Note: the PDK is modified. The flow below ran on ASAP7 with modified .lib files, in which the cells' delays, pin capacitances and power were randomly rescaled. The results are therefore not those of the original ASAP7. The other PDK files (.lef, .gds, wire RC) are unchanged.

$ cat config.mk
export PLATFORM = asap7
export DESIGN_NAME = lift_dispatcher
export DESIGN_NICKNAME = d
export VERILOG_FILES = /design/src/rtl/lift_pkg.sv /design/src/rtl/lift_car.sv /design/src/rtl/lift_dispatcher.sv
export SDC_FILE = /design/constraint.sdc
export NUM_CORES = 1
export LEC_CHECK = 0
export BC_NLDM_LIB_FILES = /design/modified/asap7sc7p5t_AO_RVT_FF_nldm_211120.lib /design/modified/asap7sc7p5t_INVBUF_RVT_FF_nldm_220122.lib /design/modified/asap7sc7p5t_OA_RVT_FF_nldm_211120.lib /design/modified/asap7sc7p5t_SIMPLE_RVT_FF_nldm_211120.lib /design/modified/asap7sc7p5t_SEQ_RVT_FF_nldm_220123.lib
export BUFFER_PORTS_ARGS = -buffer_cell BUFx2_ASAP7_75t_R
export CAP_MARGIN = 15
export CORE_AREA = 0.5 0.5 13.4 16.1
export CORNER = BC
export CTS_BUF_LIST = BUFx16f_ASAP7_75t_R
export CTS_CLUSTER_DIAMETER = 25
export DETAILED_ROUTE_END_ITERATION = 8
export DIE_AREA = 0 0 13.9 16.6
export PLACE_DENSITY_LB_ADDON = 0.12
export SKIP_LAST_GASP = 1
export SLEW_MARGIN = 20
export SYNTH_ARGS = -nofsm -noshare
export SYNTH_HDL_FRONTEND = slang
export SYNTH_HIERARCHICAL = 1
export SYNTH_MINIMUM_KEEP_SIZE = 0
export SYNTH_SLANG_ARGS = --single-unit
$ cat constraint.sdc
# times in ps, capacitances in fF
create_clock -name i_clk -period 410 [get_ports i_clk]
set_clock_uncertainty 10 [all_clocks]
set_input_delay 41 -clock i_clk [delete_from_list [all_inputs] [get_ports i_clk]]
set_output_delay 41 -clock i_clk [all_outputs]
set_load 0.5 [all_outputs]
$ cat src/rtl/lift_pkg.sv
// Shared types and elaboration-time helpers for the multi-car lift dispatcher.
package lift_pkg;

   typedef enum logic [1:0] {
      IDLE = 2'd0,
      MOVE = 2'd1,
      DOOR = 2'd2
   } car_state_t;

   localparam int WAIT_W = 16;

   function automatic int clog2(input int value);
      int result;
      result = 0;
      for (int i = 0; i < 31; i++) begin
         if ((1 << i) < value) result = i + 1;
      end
      return result;
   endfunction

   // Port and counter widths never collapse to zero bits.
   function automatic int width_of(input int count);
      return (clog2(count) > 0) ? clog2(count) : 1;
   endfunction

   function automatic int zone_size(input int n_floors, input int n_cars);
      return (n_floors + n_cars - 1) / n_cars;
   endfunction

   function automatic int floor_to_car(input int floor, input int zone);
      return (floor - 1) / zone;
   endfunction

endpackage

$ cat src/rtl/lift_car.sv
// One lift car: SCAN sequencing over its own zone, with floor-travel and door timers.
module lift_car
   import lift_pkg::*;
#(
   parameter int FW         = 4,
   parameter int ZONE       = 3,
   parameter int BASE       = 1,
   parameter int TOP        = 3,
   parameter int TRAVEL_CYC = 4,
   parameter int DOOR_CYC   = 3
) (
   input  logic          i_clk,
   input  logic          i_rst,
   input  logic          i_set_valid,
   input  logic [FW-1:0] i_set_floor,
   output logic [FW-1:0] o_floor,
   output logic          o_moving,
   output logic          o_door_open,
   output logic          o_arrive
);

   localparam int TMAX = (TRAVEL_CYC > DOOR_CYC) ? TRAVEL_CYC : DOOR_CYC;
   localparam int TW   = width_of(TMAX);

   localparam logic [TW-1:0] TRAVEL_T = TW'(TRAVEL_CYC - 1);
   localparam logic [TW-1:0] DOOR_T   = TW'(DOOR_CYC - 1);
   localparam logic [TW-1:0] TIMER_1  = TW'(1);
   localparam logic [FW-1:0] BASE_F   = FW'(BASE);
   localparam logic [FW-1:0] TOP_F    = FW'(TOP);
   localparam logic [FW-1:0] FLOOR_1  = FW'(1);

   car_state_t      r_state;
   car_state_t      w_state_nx;
   logic [TW-1:0]   r_timer;
   logic [TW-1:0]   w_timer_nx;
   logic [FW-1:0]   r_floor;
   logic [FW-1:0]   w_floor_nx;
   logic            r_dir_up;
   logic            w_dir_nx;
   logic            r_arrive;
   logic            w_arrive_nx;
   logic [ZONE-1:0] r_pending;
   logic [ZONE-1:0] w_set_mask;
   logic [ZONE-1:0] w_clr_mask;
   logic [FW-1:0]   w_cur_off;
   logic [FW-1:0]   w_set_off;
   logic [FW-1:0]   w_step_floor;
   logic [FW-1:0]   w_step_off;
   logic [FW-1:0]   w_clr_off;
   logic            w_clr_en;
   logic            w_here;
   logic            w_above;
   logic            w_below;
   logic            w_ahead;
   logic            w_behind;
   logic            w_step_hit;

   assign w_cur_off = r_floor - BASE_F;
   assign w_set_off = i_set_floor - BASE_F;

   // The floor reached after one travel period, pinned at the zone bounds.
   always_comb begin
      w_step_floor = r_floor;
      if (r_dir_up && (r_floor != TOP_F)) begin
         w_step_floor = r_floor + FLOOR_1;
      end else if (!r_dir_up && (r_floor != BASE_F)) begin
         w_step_floor = r_floor - FLOOR_1;
      end
   end

   assign w_step_off = w_step_floor - BASE_F;

   always_comb begin
      w_here     = 1'b0;
      w_above    = 1'b0;
      w_below    = 1'b0;
      w_step_hit = 1'b0;
      for (int i = 0; i < ZONE; i++) begin
         if (r_pending[i]) begin
            if (FW'(i) == w_cur_off)  w_here     = 1'b1;
            if (FW'(i) >  w_cur_off)  w_above    = 1'b1;
            if (FW'(i) <  w_cur_off)  w_below    = 1'b1;
            if (FW'(i) == w_step_off) w_step_hit = 1'b1;
         end
      end
   end

   assign w_ahead  = r_dir_up ? w_above : w_below;
   assign w_behind = r_dir_up ? w_below : w_above;

   always_comb begin
      w_state_nx  = r_state;
      w_timer_nx  = r_timer;
      w_floor_nx  = r_floor;
      w_dir_nx    = r_dir_up;
      w_arrive_nx = 1'b0;
      w_clr_en    = 1'b0;
      w_clr_off   = w_cur_off;
      case (r_state)
         IDLE: begin
            if (w_here) begin
               w_state_nx  = DOOR;
               w_timer_nx  = DOOR_T;
               w_arrive_nx = 1'b1;
               w_clr_en    = 1'b1;
            end else if (w_above || w_below) begin
               w_dir_nx   = w_ahead ? r_dir_up : !r_dir_up;
               w_state_nx = MOVE;
               w_timer_nx = TRAVEL_T;
            end
         end
         MOVE: begin
            if (r_timer != '0) begin
               w_timer_nx = r_timer - TIMER_1;
            end else if (!w_ahead) begin
               w_state_nx = IDLE;
            end else begin
               w_floor_nx = w_step_floor;
               if (w_step_hit) begin
                  w_state_nx  = DOOR;
                  w_timer_nx  = DOOR_T;
                  w_arrive_nx = 1'b1;
                  w_clr_en    = 1'b1;
                  w_clr_off   = w_step_off;
               end else begin
                  w_timer_nx = TRAVEL_T;
               end
            end
         end
         DOOR: begin
            // A fresh call to this floor holds the door open without a new arrival.
            if (w_here) begin
               w_timer_nx = DOOR_T;
               w_clr_en   = 1'b1;
            end else if (r_timer != '0) begin
               w_timer_nx = r_timer - TIMER_1;
            end else if (w_ahead) begin
               w_state_nx = MOVE;
               w_timer_nx = TRAVEL_T;
            end else if (w_behind) begin
               w_dir_nx   = !r_dir_up;
               w_state_nx = MOVE;
               w_timer_nx = TRAVEL_T;
            end else begin
               w_state_nx = IDLE;
            end
         end
         default: begin
            w_state_nx = IDLE;
         end
      endcase
   end

   // A call landing in the same cycle as a clear survives, so it is served on a later pass.
   always_comb begin
      w_set_mask = '0;
      w_clr_mask = '0;
      for (int i = 0; i < ZONE; i++) begin
         w_set_mask[i] = i_set_valid && (FW'(i) == w_set_off);
         w_clr_mask[i] = w_clr_en && (FW'(i) == w_clr_off);
      end
   end

   always_ff @(posedge i_clk or posedge i_rst) begin
      if (i_rst) begin
         r_state   <= IDLE;
         r_timer   <= '0;
         r_floor   <= BASE_F;
         r_dir_up  <= 1'b1;
         r_arrive  <= 1'b0;
         r_pending <= '0;
      end else begin
         r_state   <= w_state_nx;
         r_timer   <= w_timer_nx;
         r_floor   <= w_floor_nx;
         r_dir_up  <= w_dir_nx;
         r_arrive  <= w_arrive_nx;
         r_pending <= (r_pending & ~w_clr_mask) | w_set_mask;
      end
   end

   assign o_floor     = r_floor;
   assign o_moving    = (r_state == MOVE);
   assign o_door_open = (r_state == DOOR);
   assign o_arrive    = r_arrive;

endmodule

$ cat src/rtl/lift_dispatcher.sv
// Multi-car lift dispatcher: decodes call requests, routes each to its zone's car and reports grants.
module lift_dispatcher
   import lift_pkg::*;
#(
   parameter int N_FLOORS   = 10,
   parameter int N_CARS     = 4,
   parameter int TRAVEL_CYC = 4,
   parameter int DOOR_CYC   = 3,
   parameter int FW         = 4,
   localparam int CAR_W     = width_of(N_CARS)
) (
   input  logic                 i_clk,
   input  logic                 i_rst,
   input  logic                 i_req_valid,
   input  logic [FW-1:0]        i_req_floor,
   output logic                 o_req_ready,
   output logic                 o_grant_valid,
   output logic [CAR_W-1:0]     o_grant_car,
   output logic [WAIT_W-1:0]    o_grant_wait,
   output logic                 o_req_err,
   output logic [N_CARS*FW-1:0] o_car_floor,
   output logic [N_CARS-1:0]    o_car_moving,
   output logic [N_CARS-1:0]    o_door_open,
   output logic [N_CARS-1:0]    o_arrive
);

   localparam int              ZONE      = zone_size(N_FLOORS, N_CARS);
   localparam logic [FW-1:0]   MAX_FLOOR = FW'(N_FLOORS);

   logic                 w_legal;
   logic                 w_accept;
   logic                 w_illegal;
   logic [CAR_W-1:0]     w_car;
   logic [FW-1:0]        w_sel_floor;
   logic [FW-1:0]        w_dist;
   logic [47:0]          w_wait_full;
   logic [WAIT_W-1:0]    w_wait;
   logic [N_CARS*FW-1:0] w_car_floor;
   logic [N_CARS-1:0]    w_car_moving;
   logic [N_CARS-1:0]    w_door_open;
   logic [N_CARS-1:0]    w_arrive;
   logic                 r_grant_valid;
   logic                 r_req_err;
   logic [CAR_W-1:0]     r_grant_car;
   logic [WAIT_W-1:0]    r_grant_wait;

   assign o_req_ready = !i_rst;
   assign w_legal     = (i_req_floor != '0) && (i_req_floor <= MAX_FLOOR);
   assign w_accept    = i_req_valid && o_req_ready && w_legal;
   assign w_illegal   = i_req_valid && o_req_ready && !w_legal;
   assign w_car       = CAR_W'(floor_to_car(int'(i_req_floor), ZONE));

   // Wait estimate uses the owning car's position as it stands at acceptance.
   always_comb begin
      w_sel_floor = '0;
      for (int k = 0; k < N_CARS; k++) begin
         if (CAR_W'(k) == w_car) w_sel_floor = w_car_floor[k*FW +: FW];
      end
   end

   assign w_dist      = (w_sel_floor > i_req_floor) ? (w_sel_floor - i_req_floor)
                                                    : (i_req_floor - w_sel_floor);
   assign w_wait_full = 48'(w_dist) * 48'(TRAVEL_CYC);
   assign w_wait      = (|w_wait_full[47:WAIT_W]) ? {WAIT_W{1'b1}} : w_wait_full[WAIT_W-1:0];

   always_ff @(posedge i_clk or posedge i_rst) begin
      if (i_rst) begin
         r_grant_valid <= 1'b0;
         r_req_err     <= 1'b0;
         r_grant_car   <= '0;
         r_grant_wait  <= '0;
      end else begin
         r_grant_valid <= w_accept;
         r_req_err     <= w_illegal;
         if (w_accept) begin
            r_grant_car  <= w_car;
            r_grant_wait <= w_wait;
         end
      end
   end

   for (genvar k = 0; k < N_CARS; k++) begin : g_car
      localparam int BASE = k * ZONE + 1;
      localparam int TOP  = ((k + 1) * ZONE < N_FLOORS) ? (k + 1) * ZONE : N_FLOORS;

      lift_car #(
         .FW         (FW),
         .ZONE       (ZONE),
         .BASE       (BASE),
         .TOP        (TOP),
         .TRAVEL_CYC (TRAVEL_CYC),
         .DOOR_CYC   (DOOR_CYC)
      ) u_car (
         .i_clk       (i_clk),
         .i_rst       (i_rst),
         .i_set_valid (w_accept && (w_car == CAR_W'(k))),
         .i_set_floor (i_req_floor),
         .o_floor     (w_car_floor[k*FW +: FW]),
         .o_moving    (w_car_moving[k]),
         .o_door_open (w_door_open[k]),
         .o_arrive    (w_arrive[k])
      );
   end

   assign o_grant_valid = r_grant_valid;
   assign o_req_err     = r_req_err;
   assign o_grant_car   = r_grant_car;
   assign o_grant_wait  = r_grant_wait;
   assign o_car_floor   = w_car_floor;
   assign o_car_moving  = w_car_moving;
   assign o_door_open   = w_door_open;
   assign o_arrive      = w_arrive;

endmodule
$ cat asap7_excerpts/config.mk
# Excerpt of asap7/config.mk
# The design's config.mk overrides what is set with ?=.
export DONT_USE_CELLS          = *x1p*_ASAP7* *xp*_ASAP7*
export DONT_USE_CELLS          += SDF* ICG*
export IO_PLACER_H             ?= M4
export IO_PLACER_V             ?= M5
export PLACE_DENSITY ?= 0.60
export MIN_ROUTING_LAYER       ?= M2
export MIN_CLK_ROUTING_LAYER   ?= M4
export MAX_ROUTING_LAYER       ?= M7
$ cat asap7_excerpts/tech.lef
# Excerpt of asap7/lef/asap7_tech_1x_201209.lef
LAYER M2
  TYPE ROUTING ;
  DIRECTION HORIZONTAL ;
  WIDTH 0.018 ;
  PITCH 0.045 0.036 ;
END M2
LAYER M3
  TYPE ROUTING ;
  DIRECTION VERTICAL ;
  PITCH 0.036 ;
  WIDTH 0.018 ;
END M3
LAYER M4
  TYPE ROUTING ;
  DIRECTION HORIZONTAL ;
  PITCH 0.048 ;
  WIDTH 0.024 ;
END M4
LAYER M5
  TYPE ROUTING ;
  DIRECTION VERTICAL ;
  PITCH 0.048 ;
  WIDTH 0.024 ;
END M5
LAYER M6
  TYPE ROUTING ;
  DIRECTION HORIZONTAL ;
  PITCH 0.064 ;
  WIDTH 0.032 ;
END M6
LAYER M7
  TYPE ROUTING ;
  DIRECTION VERTICAL ;
  PITCH 0.064 ;
  WIDTH 0.032 ;
  TYPE ROUTING ;
  DIRECTION VERTICAL ;
END M7
# Excerpt of asap7/lef/asap7sc7p5t_28_R_1x_220121a.lef
SITE asap7sc7p5t
  CLASS CORE ;
  SIZE 0.054 BY 0.270 ;
END asap7sc7p5t
$ cat asap7_excerpts/setRC.tcl
# Excerpt of asap7/setRC.tcl
# kohm/um and fF/um, for estimates until the routed wires are extracted.
set_layer_rc -layer M2 -resistance 4.62311E-02 -capacitance 1.84542E-01
set_layer_rc -layer M3 -resistance 3.63251E-02 -capacitance 1.53955E-01
set_layer_rc -layer M4 -resistance 2.03083E-02 -capacitance 1.89434E-01
set_layer_rc -layer M5 -resistance 1.93005E-02 -capacitance 1.71593E-01
set_layer_rc -layer M6 -resistance 1.18619E-02 -capacitance 1.76146E-01
set_layer_rc -layer M7 -resistance 1.25311E-02 -capacitance 1.47030E-01
set_wire_rc -signal -resistance 3.23151E-02 -capacitance 1.73323E-01
set_wire_rc -clock -resistance 5.13971E-02 -capacitance 1.44549E-01
$ cat asap7_excerpts/modified/cells.lib
/* modified .lib (not the original values) */
/* Excerpt of the modified library that the flow read. It holds, for a selection of cell families,
   the type with the most total area after synthesis of the first run. Some cells of the worst setup
   path after synthesis of the first run are included. Delay tables are given for some arcs of that
   path, cut to the rows and columns near its slews and loads. Where several tables fit an arc's
   edges, the slowest sets its delay; tables that set no delay on this path are left out. Further
   tables are examples, with their first few index points only. Units and nominal conditions, the
   same in each file, are given once. Everything else is left out. */
/* /design/modified/asap7sc7p5t_AO_RVT_FF_nldm_211120.lib (modified) */
library (asap7sc7p5t_AO_RVT_FF_nldm_211120) {
  delay_model : table_lookup;
  capacitive_load_unit (1,ff);
  leakage_power_unit : "1pW";
  time_unit : "1ps";
  voltage_unit : "1V";
  nom_voltage : 0.77;
  lu_table_template (delay_template_7x7_x1) {
    variable_1 : input_net_transition;
    variable_2 : total_output_net_capacitance;
  }
  power_lut_template (power_template_7x7_x1) {
    variable_1 : input_transition_time;
    variable_2 : total_output_net_capacitance;
  }
  cell (AO21x1_ASAP7_75t_R) {
    area : 0.08748;
    leakage_power () {
      value : 53.3098;
    }
    pin (Y) {
      direction : output;
      function : "(A1 * A2) + (B)";
      max_capacitance : 46.08;
      timing () {
        related_pin : "A2";
        timing_sense : positive_unate;
        timing_type : combinational;
        cell_fall (delay_template_7x7_x1) {
          index_1 ("20, 40");
          index_2 ("0.72, 1.44");
          values ( \
            "24.1374, 27.1632", \
            "29.215, 32.3276" \
          );
        }
      }
      internal_power () {
        related_pin : "B";
        when : "(!A1 * !A2)";
        rise_power (power_template_7x7_x1) {
          index_1 ("5, 10");
          index_2 ("0.72, 1.44, 2.88");
          values ( \
            "0.149476, 0.156508, 0.162606", \
            "0.142298, 0.148085, 0.154397" \
          );
        }
      }
    }
    pin (A1) {
      direction : input;
      capacitance : 0.837011;
      rise_capacitance : 0.837011;
      fall_capacitance : 0.825656;
    }
    pin (A2) {
      direction : input;
      capacitance : 0.856134;
      rise_capacitance : 0.856134;
      fall_capacitance : 0.855901;
    }
    pin (B) {
      direction : input;
      capacitance : 0.856525;
      rise_capacitance : 0.846204;
      fall_capacitance : 0.856525;
    }
  }
}
/* /design/modified/asap7sc7p5t_INVBUF_RVT_FF_nldm_220122.lib (modified) */
library (asap7sc7p5t_INVBUF_RVT_FF_nldm_211120) {
  lu_table_template (delay_template_7x7_x1) {
    variable_1 : input_net_transition;
    variable_2 : total_output_net_capacitance;
  }
  cell (BUFx2_ASAP7_75t_R) {
    area : 0.0729;
    leakage_power () {
      value : 35.6612;
    }
    pin (Y) {
      direction : output;
      function : "A";
      max_capacitance : 92.16;
      timing () {
        related_pin : "A";
        timing_sense : positive_unate;
        timing_type : combinational;
        cell_rise (delay_template_7x7_x1) {
          index_1 ("40, 80");
          index_2 ("5.76, 11.52");
          values ( \
            "41.209, 53.0345", \
            "48.7793, 60.5173" \
          );
        }
      }
    }
    pin (A) {
      direction : input;
      capacitance : 0.605894;
      rise_capacitance : 0.605894;
      fall_capacitance : 0.605541;
    }
  }
  cell (INVx1_ASAP7_75t_R) {
    area : 0.04374;
    leakage_power () {
      value : 18.5912;
    }
    pin (Y) {
      direction : output;
      function : "!A";
      max_capacitance : 46.08;
      timing () {
        related_pin : "A";
        timing_sense : negative_unate;
        timing_type : combinational;
        cell_rise (delay_template_7x7_x1) {
          index_1 ("10, 20, 40, 80");
          index_2 ("1.44, 2.88, 5.76");
          values ( \
            "17.1939, 24.6729, 39.5681", \
            "22.647, 31.5056, 46.4087", \
            "30.157, 42.0238, 59.9929", \
            "40.7488, 56.5676, 80.7585" \
          );
        }
      }
    }
    pin (A) {
      direction : input;
      capacitance : 0.690553;
      rise_capacitance : 0.690515;
      fall_capacitance : 0.690553;
    }
  }
}
/* /design/modified/asap7sc7p5t_OA_RVT_FF_nldm_211120.lib (modified) */
library (asap7sc7p5t_OA_RVT_FF_nldm_211120) {
  lu_table_template (delay_template_7x7_x1) {
    variable_1 : input_net_transition;
    variable_2 : total_output_net_capacitance;
  }
  power_lut_template (power_template_7x7_x1) {
    variable_1 : input_transition_time;
    variable_2 : total_output_net_capacitance;
  }
  cell (OA21x2_ASAP7_75t_R) {
    area : 0.10206;
    leakage_power () {
      value : 54.4608;
    }
    pin (Y) {
      direction : output;
      function : "(A1 * B) + (A2 * B)";
      max_capacitance : 92.16;
      internal_power () {
        related_pin : "B";
        when : "(!A1 * A2)";
        rise_power (power_template_7x7_x1) {
          index_1 ("5, 10");
          index_2 ("1.44, 2.88");
          values ( \
            "0.300696, 0.314612", \
            "0.292525, 0.305517" \
          );
        }
      }
    }
    pin (A1) {
      direction : input;
      capacitance : 0.686376;
      rise_capacitance : 0.677233;
      fall_capacitance : 0.686376;
    }
    pin (A2) {
      direction : input;
      capacitance : 0.719824;
      rise_capacitance : 0.719824;
      fall_capacitance : 0.719747;
    }
    pin (B) {
      direction : input;
      capacitance : 0.706316;
      rise_capacitance : 0.706316;
      fall_capacitance : 0.69847;
    }
  }
  cell (OA22x2_ASAP7_75t_R) {
    area : 0.1458;
    pin (Y) {
      direction : output;
      function : "(A1 * B1) + (A1 * B2) + (A2 * B1) + (A2 * B2)";
      max_capacitance : 92.16;
      timing () {
        related_pin : "A2";
        timing_sense : positive_unate;
        timing_type : combinational;
        when : "(!A1 * B1 * !B2)";
        cell_fall (delay_template_7x7_x1) {
          index_1 ("20, 40, 80");
          index_2 ("1.44, 2.88");
          values ( \
            "31.1799, 34.862", \
            "38.201, 42.0287", \
            "48.0349, 52.0686" \
          );
        }
      }
    }
    pin (A1) {
      direction : input;
      capacitance : 0.678004;
      rise_capacitance : 0.669518;
      fall_capacitance : 0.678004;
    }
    pin (A2) {
      direction : input;
      capacitance : 0.721046;
      rise_capacitance : 0.72071;
      fall_capacitance : 0.721046;
    }
    pin (B1) {
      direction : input;
      capacitance : 0.625155;
      rise_capacitance : 0.625155;
      fall_capacitance : 0.624772;
    }
    pin (B2) {
      direction : input;
      capacitance : 0.686209;
      rise_capacitance : 0.686209;
      fall_capacitance : 0.678899;
    }
  }
}
/* /design/modified/asap7sc7p5t_SIMPLE_RVT_FF_nldm_211120.lib (modified) */
library (asap7sc7p5t_SIMPLE_RVT_FF_nldm_250407) {
  lu_table_template (delay_template_7x7) {
    variable_1 : input_net_transition;
    variable_2 : total_output_net_capacitance;
  }
  cell (AND2x2_ASAP7_75t_R) {
    area : 0.08748;
    cell_leakage_power : 63.0588;
    leakage_power () {
      value : 63.0588;
    }
    pin (Y) {
      direction : output;
      function : "(A * B)";
      max_capacitance : 92.16;
      timing () {
        related_pin : "A";
        timing_sense : positive_unate;
        timing_type : combinational;
        cell_rise (delay_template_7x7) {
          index_1 ("20, 40");
          index_2 ("1.44, 2.88");
          values ( \
            "22.6, 25.8774", \
            "25.8651, 29.2072" \
          );
        }
      }
    }
    pin (A) {
      direction : input;
      capacitance : 0.548561;
      rise_capacitance : 0.548561;
      fall_capacitance : 0.537609;
    }
    pin (B) {
      direction : input;
      capacitance : 0.559701;
      rise_capacitance : 0.558855;
      fall_capacitance : 0.559701;
    }
  }
  cell (MAJx2_ASAP7_75t_R) {
    area : 0.13122;
    cell_leakage_power : 92.6681;
    leakage_power () {
      value : 92.6681;
    }
    pin (Y) {
      direction : output;
      function : "(A * B) + (A * C) + (B * C)";
      max_capacitance : 92.16;
      timing () {
        related_pin : "A";
        timing_sense : positive_unate;
        timing_type : combinational;
        cell_rise (delay_template_7x7) {
          index_1 ("5, 10");
          index_2 ("1.44, 2.88, 5.76");
          values ( \
            "20.095, 23.2039, 28.5224", \
            "21.8414, 24.9456, 30.2512" \
          );
        }
      }
    }
    pin (A) {
      direction : input;
      capacitance : 0.686493;
      rise_capacitance : 0.686493;
      fall_capacitance : 0.686174;
    }
    pin (B) {
      direction : input;
      capacitance : 1.30073;
      rise_capacitance : 1.28924;
      fall_capacitance : 1.30073;
    }
    pin (C) {
      direction : input;
      capacitance : 1.12014;
      rise_capacitance : 1.11749;
      fall_capacitance : 1.12014;
    }
  }
  cell (NAND2x1_ASAP7_75t_R) {
    area : 0.08748;
    cell_leakage_power : 25.558;
    leakage_power () {
      value : 25.558;
    }
    pin (Y) {
      direction : output;
      function : "(!A) + (!B)";
      max_capacitance : 46.08;
      timing () {
        related_pin : "A";
        timing_sense : negative_unate;
        timing_type : combinational;
        cell_rise (delay_template_7x7) {
          index_1 ("5, 10");
          index_2 ("0.72, 1.44");
          values ( \
            "8.45288, 10.6353", \
            "10.2394, 12.4349" \
          );
        }
      }
    }
    pin (A) {
      direction : input;
      capacitance : 1.03582;
      rise_capacitance : 1.03582;
      fall_capacitance : 1.0035;
    }
    pin (B) {
      direction : input;
      capacitance : 1.03733;
      rise_capacitance : 1.03578;
      fall_capacitance : 1.03733;
    }
  }
  cell (NOR2x1_ASAP7_75t_R) {
    area : 0.08748;
    cell_leakage_power : 22.4777;
    leakage_power () {
      value : 22.4777;
    }
    pin (Y) {
      direction : output;
      function : "(!A * !B)";
      max_capacitance : 46.08;
      timing () {
        related_pin : "A";
        timing_sense : negative_unate;
        timing_type : combinational;
        cell_rise (delay_template_7x7) {
          index_1 ("5, 10, 20");
          index_2 ("0.72, 1.44");
          values ( \
            "7.61952, 9.74092", \
            "8.98815, 11.1773", \
            "10.7514, 13.3614" \
          );
        }
      }
    }
    pin (A) {
      direction : input;
      capacitance : 1.31822;
      rise_capacitance : 1.27383;
      fall_capacitance : 1.31822;
    }
    pin (B) {
      direction : input;
      capacitance : 1.33607;
      rise_capacitance : 1.33607;
      fall_capacitance : 1.3337;
    }
  }
  cell (OR3x1_ASAP7_75t_R) {
    area : 0.08748;
    cell_leakage_power : 29.8507;
    leakage_power () {
      value : 29.8507;
    }
    pin (Y) {
      direction : output;
      function : "(A) + (B) + (C)";
      max_capacitance : 46.08;
      timing () {
        related_pin : "C";
        timing_sense : positive_unate;
        timing_type : combinational;
        cell_fall (delay_template_7x7) {
          index_1 ("5, 10, 20");
          index_2 ("0.72, 1.44");
          values ( \
            "29.8196, 33.696", \
            "31.1551, 35.0299", \
            "33.7262, 37.5831" \
          );
        }
      }
    }
    pin (A) {
      direction : input;
      capacitance : 0.647158;
      rise_capacitance : 0.647158;
      fall_capacitance : 0.645942;
    }
    pin (B) {
      direction : input;
      capacitance : 0.607055;
      rise_capacitance : 0.595445;
      fall_capacitance : 0.607055;
    }
    pin (C) {
      direction : input;
      capacitance : 0.639805;
      rise_capacitance : 0.626831;
      fall_capacitance : 0.639805;
    }
  }
  cell (TIEHIx1_ASAP7_75t_R) {
    area : 0.04374;
    cell_leakage_power : 0.475665;
    leakage_power () {
      value : 0.475665;
    }
    pin (H) {
      direction : output;
      function : "1";
    }
  }
  cell (XNOR2x2_ASAP7_75t_R) {
    area : 0.16038;
    cell_leakage_power : 89.5317;
    leakage_power () {
      value : 89.5317;
    }
    pin (Y) {
      direction : output;
      function : "(A * B) + (!A * !B)";
      max_capacitance : 92.16;
      timing () {
        related_pin : "A";
        timing_sense : non_unate;
        timing_type : combinational;
        cell_rise (delay_template_7x7) {
          index_1 ("5, 10");
          index_2 ("1.44, 2.88, 5.76");
          values ( \
            "38.9824, 43.2451, 50.8982", \
            "41.1545, 45.4274, 53.0728" \
          );
        }
      }
    }
    pin (A) {
      direction : input;
      capacitance : 1.30951;
      rise_capacitance : 1.30175;
      fall_capacitance : 1.30951;
    }
    pin (B) {
      direction : input;
      capacitance : 1.22735;
      rise_capacitance : 1.22735;
      fall_capacitance : 1.11104;
    }
  }
}
/* /design/modified/asap7sc7p5t_SEQ_RVT_FF_nldm_220123.lib (modified) */
library (asap7sc7p5t_SEQ_RVT_FF_nldm_220123) {
  lu_table_template (delay_template_7x7) {
    variable_1 : input_net_transition;
    variable_2 : total_output_net_capacitance;
  }
  power_lut_template (passive_power_template_7x1) {
    variable_1 : input_transition_time;
  }
  cell (DFFASRHQNx1_ASAP7_75t_R) {
    area : 0.37908;
    leakage_power () {
      value : 116.309;
    }
    pin (QN) {
      direction : output;
      function : "IQN";
      max_capacitance : 46.08;
      timing () {
        related_pin : "CLK";
        timing_sense : non_unate;
        timing_type : rising_edge;
        cell_rise (delay_template_7x7) {
          index_1 ("5, 10, 20");
          index_2 ("0.72, 1.44, 2.88");
          values ( \
            "51.352, 56.2614, 64.3645", \
            "53.458, 58.3814, 66.4884", \
            "57.2219, 62.1458, 70.2521" \
          );
        }
      }
    }
    pin (CLK) {
      direction : input;
      capacitance : 0.538373;
      rise_capacitance : 0.538373;
      fall_capacitance : 0.538165;
      internal_power () {
        when : "(!D * !RESETN * !SETN * !QN)";
        rise_power (passive_power_template_7x1) {
          index_1 ("5, 10");
          values ( \
            "0.525165, 0.517566" \
          );
        }
      }
    }
    pin (D) {
      direction : input;
      capacitance : 0.667069;
      rise_capacitance : 0.667069;
      fall_capacitance : 0.663947;
    }
    pin (RESETN) {
      direction : input;
      capacitance : 0.859113;
      rise_capacitance : 0.859113;
      fall_capacitance : 0.856324;
    }
    pin (SETN) {
      direction : input;
      capacitance : 1.24597;
      rise_capacitance : 1.24346;
      fall_capacitance : 1.24597;
    }
    ff (IQN,IQNN) {
      clear : "!SETN";
      clocked_on : "CLK";
      next_state : "!D";
      preset : "!RESETN";
    }
  }
}
Results with the modified .lib:
# Word level (Yosys, flattened, before mapping)
# Cells that the tools add are included.
# W data, S select, Z words.
dict set report totals {
  regBits 60
}
dict set report op_classes {
  muxes 261
  order_cmp 22
  addsub 26
  eq_ne 101
  n_bitwise 16
  div_mod_pow 1
  reduce_logical 104
}
# operator count
set op_table {}
lappend op_table {{$mux W1} 148}
lappend op_table {{$mux W2} 64}
lappend op_table {{$mux W4} 29}
lappend op_table {{$eq A1 B4 Y1 const A} 16}
lappend op_table {{$eq A2 B4 Y1 const A} 16}
lappend op_table {{$logic_not A4 Y1} 16}
lappend op_table {{$ne A2 B2 Y1 const B} 28}
lappend op_table {{$pmux W2 S3} 8}
lappend op_table {{$logic_and A1 B1 Y1} 40}
lappend op_table {{$div A32 B3 Y32 const B} 1}
lappend op_table {{$lt A1 B4 Y1 const A} 8}
lappend op_table {{$reduce_and A8 Y1} 4}
lappend op_table {{$ne A3 B3 Y1 const B} 8}
lappend op_table {{$pmux W1 S2} 12}
lappend op_table {{$sub A4 B1 Y4 const B} 6}
lappend op_table {{$sub A4 B3 Y4 const B} 6}
lappend op_table {{$ne A5 B5 Y1 const B} 4}
lappend op_table {{$reduce_and A5 Y1} 4}
lappend op_table {{$add A4 B1 Y4 const B} 4}
lappend op_table {{$gt A1 B4 Y1 const A} 4}
lappend op_table {{$gt A2 B4 Y1 const A} 4}
lappend op_table {{$lt A2 B4 Y1 const A} 4}
lappend op_table {{$reduce_and A4 Y1} 4}
lappend op_table {{$reduce_bool A2 Y1} 8}
lappend op_table {{27 further kinds} 85}

# Longest topological paths before layout
# Gate-level depths: netlist of the first run.
dict set report depth {
  word_depth 21
  ltp_mapped 14
  ltp_nobuf 13
}

# Cells and area by module
# The synthesis of the first run kept the hierarchy.
# module cells_per_inst seq_area_each_um2 area_per_inst_um2 instances
set by_module_without_submodules {}
lappend by_module_without_submodules {{lift_car (g_car[0].u_car)} 153 4.928 18.969 1}
lappend by_module_without_submodules {{lift_car (g_car[3].u_car)} 143 4.928 17.729 1}
lappend by_module_without_submodules {{lift_car (g_car[2].u_car)} 149 4.928 17.686 1}
lappend by_module_without_submodules {{lift_car (g_car[1].u_car)} 141 4.928 17.379 1}
lappend by_module_without_submodules {lift_dispatcher 139 3.033 15.761 1}

# Least setup slack after synthesis of the first run
# Ideal clock, no wire load.
dict set report synth_path {
  path_kind {input port to flip-flop}
  start {input i_req_floor[0]}
  end {register g_car[0].u_car.r_pending[0]}
  t_arrival_ps 412.0
  path_slack_ps -34.0
  setup_ps 22.0
  path_stages 12
  cell_sequence {BUFx3 > AO21x1 > AO32x1 > OR3x1 > BUFx2 > INVx1 > BUFx2 > AND2x2 > INVx1 > OR4x1 > OA22x2 > OAI21x1}
}
dict set report synth_via {
  elab_chain_len 6
}
# item line
set synth_rtl {}
lappend synth_rtl {{from (decl)} lift_dispatcher.sv:15} ;# input logic [FW-1:0] i_req_floor,
lappend synth_rtl {{$le A4 B4 Y1 / $reduce_bool A4 Y1 (equally long branches)} lift_dispatcher.sv:48} ;# assign w_legal = (i_req_floor != '0) && (i_req_floor <= MAX_FLOOR);
lappend synth_rtl {{$logic_and A1 B1 Y1 (*)} lift_dispatcher.sv:48}
lappend synth_rtl {{$logic_and A1 B1 Y1 (*)} lift_dispatcher.sv:49} ;# assign w_accept = i_req_valid && o_req_ready && w_legal;
lappend synth_rtl {{net w_accept} lift_dispatcher.sv:31} ;# logic w_accept;
lappend synth_rtl {{$logic_and A1 B1 Y1 (*)} lift_dispatcher.sv:96} ;# .i_set_valid (w_accept && (w_car == CAR_W'(k))),
lappend synth_rtl {{$logic_and A1 B1 Y1 (*)} lift_car.sv:159} ;# w_set_mask[i] = i_set_valid && (FW'(i) == w_set_off);
lappend synth_rtl {{$or A3 B3 Y3 (*)} lift_car.sv:178} ;# r_pending <= (r_pending & ~w_clr_mask) | w_set_mask;
lappend synth_rtl {{to (signal assigned)} lift_car.sv:178}
lappend synth_rtl {{to (decl)} lift_car.sv:42} ;# logic [ZONE-1:0] r_pending;
# Mark *: on every way through the listed nets, which the timed path passes. The rest lies on a longest branch.
# A chain may end at the register's enable or synchronous reset.

# Worst setup path in the final report of the first run
dict set report layout_path {
  start {register g_car[0].u_car.r_floor[3]}
  end {register r_grant_wait[5], in the netlist o_grant_wait[5]}
}
dict set report layout_via {
  elab_chain_len 6
}
# item line
set layout_rtl {}
lappend layout_rtl {{from (decl)} lift_car.sv:36} ;# logic [FW-1:0] r_floor;
lappend layout_rtl {{from (signal assigned)} lift_car.sv:175} ;# r_floor <= w_floor_nx;
lappend layout_rtl {{$mux W4 (*) (4 in a row)} lift_dispatcher.sv:57} ;# if (CAR_W'(k) == w_car) w_sel_floor = w_car_floor[k*FW +: FW];
lappend layout_rtl {{$sub A4 B4 Y4 (tied with other cells)} lift_dispatcher.sv:62} ;# : (i_req_floor - w_sel_floor);
lappend layout_rtl {{$mux W4 (*)} lift_dispatcher.sv:61} ;# assign w_dist = (w_sel_floor > i_req_floor) ? (w_sel_floor - i_req_floor)
lappend layout_rtl {{to (signal assigned)} lift_dispatcher.sv:77} ;# r_grant_wait <= w_wait;
lappend layout_rtl {{to (decl)} lift_dispatcher.sv:45} ;# logic [WAIT_W-1:0] r_grant_wait;
# Mark *: on every way between the ends. The rest lies on a longest branch, timed or not.

# Use of the excerpt's cells after synthesis of the first run
# cell count area_um2
set synth_cell_usage {}
lappend synth_cell_usage {DFFASRHQNx1 60 22.745}
lappend synth_cell_usage {OA21x2 47 4.797}
lappend synth_cell_usage {AO21x1 48 4.199}
lappend synth_cell_usage {INVx1 95 4.155}
lappend synth_cell_usage {NAND2x1 46 4.024}
lappend synth_cell_usage {AND2x2 41 3.587}
lappend synth_cell_usage {OR3x1 30 2.624}
lappend synth_cell_usage {NOR2x1 26 2.274}
lappend synth_cell_usage {BUFx2 31 2.260}
lappend synth_cell_usage {XNOR2x2 12 1.925}
lappend synth_cell_usage {OA22x2 5 0.729}
lappend synth_cell_usage {MAJx2 2 0.262}
lappend synth_cell_usage {TIEHIx1 5 0.219}
lappend synth_cell_usage {{other types (50)} 277 33.724}
lappend synth_cell_usage {{all cells} 725 87.524}

# Worst setup path after synthesis of the first run, arc by arc
# Ideal clock, no wire load.
dict set report synth_path_start {
  path_kind {input port to flip-flop}
  port_arrival_ps 41.0
}
# cell arc edges in_slew_ps load_fF arc_delay_ps
set synth_arcs {}
lappend synth_arcs {BUFx3 {A to Y} {fall to fall} 0.0 8.62 26.1}
lappend synth_arcs {AO21x1 {A2 to Y} {fall to fall} 26.2 0.66 25.4}
lappend synth_arcs {AO32x1 {B1 to Y} {fall to fall} 10.1 1.25 32.6}
lappend synth_arcs {OR3x1 {C to Y} {fall to fall} 15.9 0.61 32.1}
lappend synth_arcs {BUFx2 {A to Y} {fall to fall} 12.1 7.78 36.4}
lappend synth_arcs {INVx1 {A to Y} {fall to rise} 33.5 3.60 42.8}
lappend synth_arcs {BUFx2 {A to Y} {rise to rise} 56.0 6.95 46.7}
lappend synth_arcs {AND2x2 {A to Y} {rise to rise} 36.9 0.69 23.6}
lappend synth_arcs {INVx1 {A to Y} {rise to fall} 9.3 1.18 13.7}
lappend synth_arcs {OR4x1 {D to Y} {fall to fall} 16.4 2.20 49.2}
lappend synth_arcs {OA22x2 {A2 to Y} {fall to fall} 26.3 1.53 33.6}
lappend synth_arcs {OAI21x1 {B to Y} {fall to rise} 12.9 0.67 8.8}
dict set report synth_capture {
  t_arrival_ps 412.0
  required_time_ps 378.0
  path_slack_ps -34.0
}

Results with the modified .lib:
==> results of run 1 <==
## state kept, by name (all words and copies together), names as in the netlist
name                   count
g_car.u_car/r_state        8
o_grant_car                2
o_req_err                  1
g_car.u_car/o_floor       16
g_car.u_car/r_timer        8
g_car.u_car/r_pending     12
o_grant_valid              1
o_grant_wait               4
g_car.u_car/r_dir_up       4
g_car.u_car/o_arrive       4
## area by class of cell
type | instances | area share [%]
Clock buffer | 10 | 3.06
Sequential cell | 60 | 21.7
Tap cell | 114 | 3.17
Multi-Input combinational cell | 493 | 50.8
Tie cell | 72 | 3.01
Timing Repair Buffer | 150 | 12.3
Inverter | 111 | 5.57
Clock inverter | 5 | 0.292
## logic make-up (layout without fill, tap and decap cells)
group                      count (synthesis)  count (layout)  share of synthesized area (%)
adders and majority gates                  3               3                          0.533
DFF                                       60              60                           26.0
AOI/OAI and AO/OA                        228             228                           30.9
xor gates and xnor gates                  20              20                           3.73
other                                      6              72                          0.300
and+or+nand+nor                          242             242                           25.7
buffers and inverters                    166             276                           12.9
## routing by layer
metal | vias up | track usage, % | wire, um
M7 | - | 0 | 0
M2 | 3933 | 21.5 | 690
M1 | 2772 | - | -
M3 | 332 | 23.5 | 1070
M5 | 0 | 2.51 | 45
M4 | 58 | 1.77 | 99
M6 | 0 | 0 | 0
## power by group
part	internal, mW	switching, mW	total (mW)
clock network	0.260	0.117	0.378
registers	0.434	0.0976	0.532
logic	0.666	0.608	1.27
total	1.36	0.823	2.18
## worst max-delay path, stage by stage, from the launching register on
cell	delay, ps
DFFASRHQNx1	73
INVx4	18
AND2x2	24
OA211x2	37
AOI211x1	17
AO32x1	37
XNOR2x2	60
BUFx3	26
OR3x1	35
INVx2	16
OAI21x1	10
OA211x2	39
## cells in the final DEF, fill, tap and decap left out, types with 4 or more instances in the layout
cell          n
INVx2        11
OR2x2        19
AND2x2       41
OAI21x1      22
BUFx2        45
OR5x1         7
AOI211x1      7
BUFx3        97
OA21x2       47
NAND2x1      46
INVx3         7
OR3x1        30
OAI22x1       7
AOI21x1      20
INVx8         4
AOI221x1      4
XOR2x2        4
AND4x1       15
BUFx16f      10
OR4x1         8
XNOR2x1       4
OA211x2      23
AND3x1       31
AO21x1       48
TIEHIx1      60
TIELOx1      12
INVx1        88
OA31x2        4
DFFASRHQNx1  60
AO32x1       19
BUFx6f        8
OA22x2        5
XNOR2x2      12
INVx4         4
NOR2x1       26
## Yosys cell counts (all sizes together) (3+ instances only)
library cell	count	area share (%)
OA31	4	1.0
TIEHI	5	0.25
NAND2	46	4.6
AO32	21	2.8
OR2	20	2.0
AOI211	7	1.4
OA21	47	5.5
AOI221	4	0.93
DFFASRHQN	60	26
OR3	34	3.5
AND2	43	4.5
OA22	5	0.83
AND4	17	2.0
AO211	3	0.80
XOR2	4	0.73
OAI22	7	1.2
AO33	3	0.50
OR4	9	1.1
XNOR2	16	3.0
NOR2	27	2.8
OA211	23	3.1
AOI22	3	0.50
AO21	51	5.1
OAI21	22	2.9
INV	111	6.5
AOI21	20	2.7
BUF	55	6.4
OR5	7	0.93
AND3	34	3.4
AO221	3	0.52
## stage by stage
step / total power, mW / setup WS [ps]
detailed placement: 1.79 / -57.9
finish: 2.18 / -7.58
CTS: 2.17 / -2.87
global placement: 1.78 / -50.7
global route: 2.25 / -15.1
floorplan: 1.61 / -16.8
## how the worst min path moves through the flow
stage / from / to / slack [ps] / depth (start not counted)
5_1_grt: i_req_valid / o_req_err$_DFF_PP0_ / 7 / 3
4_1_cts: i_req_valid / o_req_err$_DFF_PP0_ / 6 / 3
3_5_place_dp: i_req_valid / o_req_err$_DFF_PP0_ / 51 / 2
2_1_floorplan: i_req_valid / o_req_err$_DFF_PP0_ / 30 / 1
6_report: i_req_valid / o_req_err$_DFF_PP0_ / 9 / 3
3_3_place_gp: i_req_valid / o_req_err$_DFF_PP0_ / 51 / 2
## repair_timing
action | in CTS | in global routing
endpoints found under the hold margin | 1 | 0
resized for setup | 0 | 3
setup endpoints to repair | 4 | 9
pin swaps | 2 | 5
setup buffers | 9 | 5
hold buffers | 1 | 0
cloned | 1 | 0
==> results.tsv, run 1 <==
metric	value	unit
status	complete, but fails checks	
failing checks	negative setup slack	
Final Cell Area	105	um2
Critical Path End	o_grant_wait[5]$_DFFE_PP0P_	
I/O pin total	56	
Die Y	16.6	um
fin. max-slew vios	0	
Root Buffer	BUFx16f	
asr flop ratio synth	100	%
Cell Area, Synth	87.5	um2
vias in the first global route	6893	
crit share post-route	102	%
CTS Sinks	60	
sequential share of the synthesized area	26.0	%
initial core utilization	44.3	%
drt drc	0	
leakage	34.3	nW
count of final setup violators	2	
initial DRC count	161	
Critical path origin	g_car[0].u_car/o_floor[3]$_DFFE_PP0P_	
Yosys cell types	63	
HP Class	in -> reg	
drt wl/cell	1.87	um
total of max-cap violations	0	
worst path required time	449	ps
routed vias/inst	6.99	
Cells after Synth	725	
num rows	57	
class of the most critical setup path	reg -> reg	
nets	905	
share of layout cells above drive strength 1	41.7	%
Post-DRT Antenna Nets	0	
Critical Path Fanout Max	3	
#FFs+latches synth	60	
All-Layer GR Usage	10.3	%
DRT Pass-1 Iters	4	
H-tree lvl count	3	
relative slew slack	40.8	%
final core occ	53.0	%
CTS tree	done	
total global routing overflow	0	
Detailed Route WL	1900	um
Yosys warnings	36	
Worst Max-Slew Pin Slew	189	ps
Clock Path Buffers	2	
Reg-to-Reg Start	g_car[0].u_car/o_floor[3]$_DFFE_PP0P_	
min Tclk post-route	418	ps
placed cells	984	
Vias	7095	
Most used DFF post-synth	DFFASRHQNx1	
Final Hold Viols	0	
die area	231	um2
clock-pin slew on the worst setup and hold paths	13	ps
RSZ-0062 raised after global routing	true	
PwrDens	20900	nW/um2
FMAX	2390	MHz
R2R cell count	11	
Critical Path Source Type	flop	
latest clock arrival within the worst-skew pair	60	ps
Reg-to-Reg End	o_grant_wait[5]$_DFFE_PP0P_	
PortBufs	43	
Inserted Diodes	0	
Fin Hold WS	8.55	ps
final setup TNS	-13.2	ps
Post-DP HPWL	1480	um
core area	198	um2
fin worst setup slack	-7.58	ps
reg2reg setup slack	-8	ps
pin count of the biggest net entering global routing	21	
GPL Wtd Cong	0.567	
crit path DAT	456	ps
first-pass GRT wire length	3150	um
Multi-input gate area	53.3	um2
Die W	13.9	um
TritonCTS Buffers	9	
DP Area	99.7	um2
final std cells w/o fill	1015	
CP Capture Type	flop	
Area growth syn-to-layout	19.7	%
Avg Cell Area, Syn	0.121	um2
worst vdd ir	4300	uV
FILL cells	1119	
register area	22.7	um2
Note: power is estimated with default switching activity, not from simulation.
==> inputs of run 2 (changes only) <==
REMOVE_ABC_BUFFERS = 1   (was default)
Results with the modified .lib:
==> results.tsv, run 2 (same netlist as run 1, synthesis figures left out) <==
metric	value	unit	change
status	complete, but fails checks		
failing checks	negative setup slack		
share of layout cells above drive strength 1	41.6	%	-0.14 points
I/O pin total	56		unchanged
count of final setup violators	3		+1
CTS Sinks	60		unchanged
Die Y	16.6	um	unchanged
leakage	34.6	nW	+0.76%
drt drc	0		unchanged
clock-pin slew on the worst setup and hold paths	13	ps	about the same
Post-DRT Antenna Nets	0		unchanged
fin worst setup slack	-1.66	ps	+5.92 ps
RSZ-0062 raised after global routing	true		
placed cells	992		+0.81%
most frequent cells in the layout	97 x BUFx3, 92 x INVx1, 60 x DFFASRHQNx1, 60 x TIEHIx1, 48 x AO21x1		
Reg-to-Reg Start	g_car[0].u_car/o_floor[3]$_DFFE_PP0P_		
routed vias/inst	6.88		-1.5%
reg2reg setup slack	-2	ps	+6 ps
Critical Path Fanout Max	4		+1
most common cell after layout, fill and taps aside	BUFx3		
min Tclk post-route	412	ps	-5.92 ps
num rows	57		unchanged
drt wl/cell	1.81	um	-3.3%
PwrDens	20600	nW/um2	-1.2%
first-pass GRT wire length	3100	um	-1.7%
M3 WL	1020	um	-4.5%
FILL cells	1165		+4.1%
Min-Delay Path Depth	3		unchanged
die area	231	um2	unchanged
nets	907		+0.22%
core area	198	um2	unchanged
initial core utilization	44.3	%	unchanged
All-Layer GR Usage	10.1	%	-0.21 points
Die W	13.9	um	unchanged
initial DRC count	176		+9.3%
Inserted Diodes	0		unchanged
pin count of the biggest net entering global routing	18		-14%
Hold Crit Start	i_req_valid		
total global routing overflow	0		unchanged
relative slew slack	40.7	%	-0.19 points
Reg-to-Reg End	o_grant_wait[4]$_DFFE_PP0P_		
TritonCTS Buffers	9		unchanged
latest clock arrival within the worst-skew pair	59	ps	about the same
Fin Hold WS	7.69	ps	-0.863 ps
R2R cell count	10		-1
CP Capture Type	flop		
PortBufs	43		unchanged
HP Class	in -> reg		
fin. max-slew vios	0		unchanged
Post-DP HPWL	1460	um	-1.3%
vias in the first global route	6704		-2.7%
worst path required time	438	ps	-10 ps
total of max-cap violations	0		unchanged
Final Hold Viols	0		unchanged
end of the worst hold path	o_req_err$_DFF_PP0_		
H-tree lvl count	3		unchanged
Area growth syn-to-layout	19.9	%	
Clock Path Buffers	2		unchanged
crit share post-route	100	%	-1.4 points
Vias	7008		-1.2%
class of the most critical setup path	reg -> reg		
worst vdd ir	5060	uV	+18%
CTS tree	done		
DRT Pass-1 Iters	4		unchanged
Critical Path Source Type	flop		
Worst Max-Slew Pin Slew	190	ps	+0.603 ps
FMAX	2430	MHz	+1.4%
routed wl M4	97	um	-2.0%
Detailed Route WL	1850	um	-3.0%
Largest register FFs	16		unchanged
crit path DAT	440	ps	-16 ps
GPL Wtd Cong	0.573		+1.1%
Root Buffer	BUFx16f		
final std cells w/o fill	1018		+0.30%
DRT M2 WL	685	um	-0.72%
-- run 2: changes by cell type in the layout (fill, tap and decap cells not counted), sizes merged --
cell,delta
BUF,+1
INV,+2
-- run 2: worst max path at each step --
stage | from | end | slack (ps) | cells after the start
floorplan | g_car[2].u_car/o_floor[0]$_DFFE_PP1P_ | o_grant_wait[5]$_DFFE_PP0P_ | -89 | 13
global placement | i_req_floor[3] | o_grant_wait[5]$_DFFE_PP0P_ | -56 | 14
detailed placement | i_req_floor[3] | o_grant_wait[5]$_DFFE_PP0P_ | -66 | 14
CTS | g_car[2].u_car/o_floor[0]$_DFFE_PP1P_ | o_grant_wait[5]$_DFFE_PP0P_ | -2 | 13
global route | g_car[0].u_car/o_floor[0]$_DFFE_PP1P_ | g_car[0].u_car/r_pending[0]$_DFF_PP0_ | -12 | 8
finish | g_car[0].u_car/o_floor[3]$_DFFE_PP0P_ | o_grant_wait[4]$_DFFE_PP0P_ | -2 | 10
-- run 2: layer usage --
metal / vias to the layer above / track usage, % / part of all wire [%]
M1: 2776 / - / -
M3: 317 / 22.4 / 55
M5: 0 / 2.81 / 2.3
M7: - / 0 / 0
M2: 3858 / 21.8 / 37
M6: 0 / 0 / 0
M4: 57 / 1.62 / 5.3
-- run 2: final cells by class --
type	count	area (um2)	area share [%]
clock buffers	9	2.89	2.75
clock inverters	7	0.437	0.417
inverters	111	5.74	5.47
multi-input cells	493	53.3	50.7
flip-flops and latches	60	22.7	21.7
well taps	114	3.32	3.17
tie cells	72	3.15	3.00
repair buffers	152	13.4	12.8
-- run 2: timing repair --
item	4_1_cts	5_1_grt
hold buffers	1	0
resized for setup	8	2
pin swaps	9	8
setup buffers	5	4
hold endpoints to repair	1	0
cloned	0	0
endpoints found under the setup margin	4	10
-- run 2: critical path, cell delays in order, from the launching register on --
cell         delay (ps)
DFFASRHQNx1          65
INVx2                29
AND2x2               26
OA211x2              29
AOI211x1             14
AO32x1               46
XNOR2x2              49
AND4x2               37
AO211x2              33
AND2x2               23
OA31x2               28
-- run 2: stage by stage --
stage / utilization [%] / setup TNS (ps) / total power, mW / cell area, um2 / worst slack [ps]
final: 53.1 / -2.47 / 2.16 / 105 / -1.66
after global placement: 50.8 / -247 / 1.79 / 100 / -55.5
after global routing: 53.1 / -43.1 / 2.23 / 105 / -12.0
after CTS: 52.8 / -1.90 / 2.16 / 104 / -1.90
after floorplan: - / -481 / 1.54 / 84.8 / -88.7
after detailed placement: 50.8 / -276 / 1.80 / 100 / -65.7
-- run 2: power breakdown --
group / internal (mW) / switching, mW
clock network: 0.237 / 0.116
logic: 0.676 / 0.605
registers: 0.435 / 0.0944
total: 1.35 / 0.815
==> inputs of run 3 (changes only) <==
ABC_AREA = 1   (was default)
CORE_AREA = 0.5 0.5 15 18.1   (was 0.5 0.5 13.4 16.1)
DIE_AREA = 0 0 15.5 18.6   (was 0 0 13.9 16.6)
Results with the modified .lib:
==> results.tsv, run 3 <==
metric	value	unit	change
status	complete, no violations		
TritonCTS Buffers	9		unchanged
most frequent cells in the layout	233 x NAND2x1, 103 x NOR2x1, 95 x INVx1		
nets	1076		+19%
Vias	7302		+4.2%
Critical path origin	g_car[0].u_car/o_floor[0]$_DFFE_PP1P_		
leading area contributor after synthesis	DFFASRHQNx1		
final setup TNS	0	ps	+2.47 ps
worst path required time	439	ps	about the same
Worst Max-Slew Pin Slew	190	ps	+0.236 ps
pin count of the biggest net entering global routing	14		-4
most frequent cells after synthesis	233 x NAND2x1, 103 x NOR2x1, 95 x INVx1		
ranking of synthesized cells by area	DFFASRHQNx1 20%, NAND2x1 18%, NAND3x1 9.9%, NAND2x2 9.4%, NOR2x1 8.1%		
CTS Sinks	60		unchanged
placed cells	1185		+19%
CTS tree	done		
most instantiated library cell after synthesis	NAND2x1		
routed wl M4	67	um	-31%
PortBufs	43		unchanged
Detailed Route WL	1980	um	+7.2%
Post-DRT Antenna Nets	0		unchanged
crit share post-route	96.6	%	-3.8 points
Avg Cell Area, Syn	0.121	um2	+0.30%
Critical Path Fanout Max	10		+6
Inserted Diodes	0		unchanged
Area growth syn-to-layout	13.3	%	
reg2reg setup slack	14	ps	+16 ps
count of final setup violators	0		-3
FILL cells	1474		+27%
Fin Hold WS	3.85	ps	-3.84 ps
Critical Path Source Type	flop		
asr flop ratio synth	100	%	unchanged
Yosys warnings	36		unchanged
DRT M2 WL	800	um	+17%
M3 WL	1070	um	+5.5%
Reg-to-Reg Start	g_car[0].u_car/o_floor[0]$_DFFE_PP1P_		
Root Buffer	BUFx16f		
Post-Place Worst Slack	-16.7	ps	+49.0 ps
first-pass GRT wire length	3330	um	+7.6%
Yosys cell types	44		-30%
worst vdd ir	6000	uV	+19%
GPL Wtd Cong	0.556		-2.9%
Clock Path Buffers	2		unchanged
min Tclk post-route	396	ps	-15.6 ps
final std cells w/o fill	1203		+18%
Post-DP HPWL	1650	um	+13%
Final Hold Viols	0		unchanged
routed vias/inst	6.07		-12%
#FFs+latches synth	60		unchanged
Cell Area, Synth	112	um2	+27%
drt wl/cell	1.64	um	-9.3%
Die W	15.5	um	+12%
initial core utilization	44.1	%	-0.18 points
relative slew slack	40.6	%	-0.074 points
total of max-cap violations	0		unchanged
share of layout cells above drive strength 1	29.3	%	-12 points
Cells after Synth	921		+27%
fin. max-slew vios	0		unchanged
crit path DAT	425	ps	-15 ps
die area	288	um2	+25%
Post-CTS Resized	0		-8
I/O pin total	56		unchanged
fin worst setup slack	13.9	ps	+15.6 ps
Die Y	18.6	um	+12%
HP Class	in -> async		
total global routing overflow	0		unchanged
H-tree lvl count	3		unchanged
num rows	65		+14%
share of the synthesized area in the top cell type	20.4	%	-5.6 points
latest clock arrival within the worst-skew pair	60	ps	about the same
PwrDens	22700	nW/um2	+10%
sequential share of the synthesized area	20.4	%	-5.6 points
FMAX	2520	MHz	+3.9%
RSZ-0062 raised after global routing	false		
leakage	36.4	nW	+5.4%
clock-pin slew on the worst setup and hold paths	13	ps	about the same
initial DRC count	102		-42%
core area	253	um2	+28%
Overall Power	2.87	mW	+33%
DRT Pass-1 Iters	3		-1
Largest register FFs	16		unchanged
CP Capture Type	flop		
Most used DFF post-synth	DFFASRHQNx1		
class of the most critical setup path	reg -> reg		
All-Layer GR Usage	8.89	%	-1.2 points
most common cell after layout, fill and taps aside	NAND2x1		
drt drc	0		unchanged
vias in the first global route	7100		+5.9%
run 3: area by class of cell:
| type | count | area (um2) | area share (%) |
|---|---|---|---|
| Tie cell | 72 | 3.15 | 2.49 |
| Tap cell | 130 | 3.79 | 3.00 |
| Clock buffer | 11 | 3.53 | 2.79 |
| Timing Repair Buffer | 103 | 8.84 | 6.99 |
| Sequential cell | 60 | 22.7 | 18.0 |
| Multi-Input combinational cell | 682 | 75.8 | 60.0 |
| Inverter | 140 | 8.12 | 6.43 |
| Clock inverter | 5 | 0.335 | 0.265 |
run 3: power by group:
group | total (mW) | switching [mW] | leakage [nW] | internal, mW
clock network | 0.410 | 0.124 | 1.59 | 0.286
registers | 0.534 | 0.0822 | 4.20 | 0.452
logic | 1.92 | 1.12 | 30.7 | 0.800
total | 2.87 | 1.33 | 36.4 | 1.54
run 3: final timing paths:
check                                                        end  cells past startpoint
min reg2reg                g_car[1].u_car/r_timer[1]$_DFFE_PP0P_                      1
min                        g_car[2].u_car/o_floor[3]$_DFFE_PP0P_                      2
max                        g_car[0].u_car/r_pending[2]$_DFF_PP0_                     16
max reg2reg                g_car[0].u_car/r_pending[2]$_DFF_PP0_                     16
min in group i_clk                           o_req_err$_DFF_PP0_                      3
max in group asynchronous  g_car[1].u_car/o_floor[2]$_DFFE_PP1P_                      2
run 3: cell families after synthesis:
| logic type | share of synthesized area (%) |
|---|---|
| and+or+nand+nor | 55.9 |
| AOI/OAI and AO/OA | 10.7 |
| DFF | 20.4 |
| other | 0.235 |
| buffers and inverters | 11.4 |
| adders and majority gates | 0.301 |
| xor gates and xnor gates | 1.05 |
run 3: metrics by stage:
step                      utilization, %  cell area, um2
after floorplan                        -             110
after global placement              48.3             122
after detailed placement            48.3             122
after CTS                           49.9             126
after global routing                49.9             126
final                               49.9             126
run 3: metal layers:
layer  vias to the layer above  track usage [%]
M1                        3053                -
M2                        4033             19.5
M3                         174             19.5
M4                          40             1.72
M5                           2             2.06
M6                           0                0
M7                           -                0
run 3: what timing repair did:
item | in CTS | in global routing
hold buffers | 1 | 0
setup endpoints to repair | 1 | 0
hold endpoints to repair | 1 | 0
setup buffers | 1 | 0
run 3: critical path: stages (launching register included):
cell and delay, ps:
DFFASRHQNx1 59, BUFx6f 36, NAND2x2 29, INVx5 23, NOR2x2 22, NAND2x2 13
NAND2x2 18, NAND2x2 8, NAND2x1 13, NAND2x2 14, NAND3x2 33, NOR2x2 21
NAND2x1 13, NAND2x1 17, NAND3x1 19, NAND2x2 12, NAND2x2 9
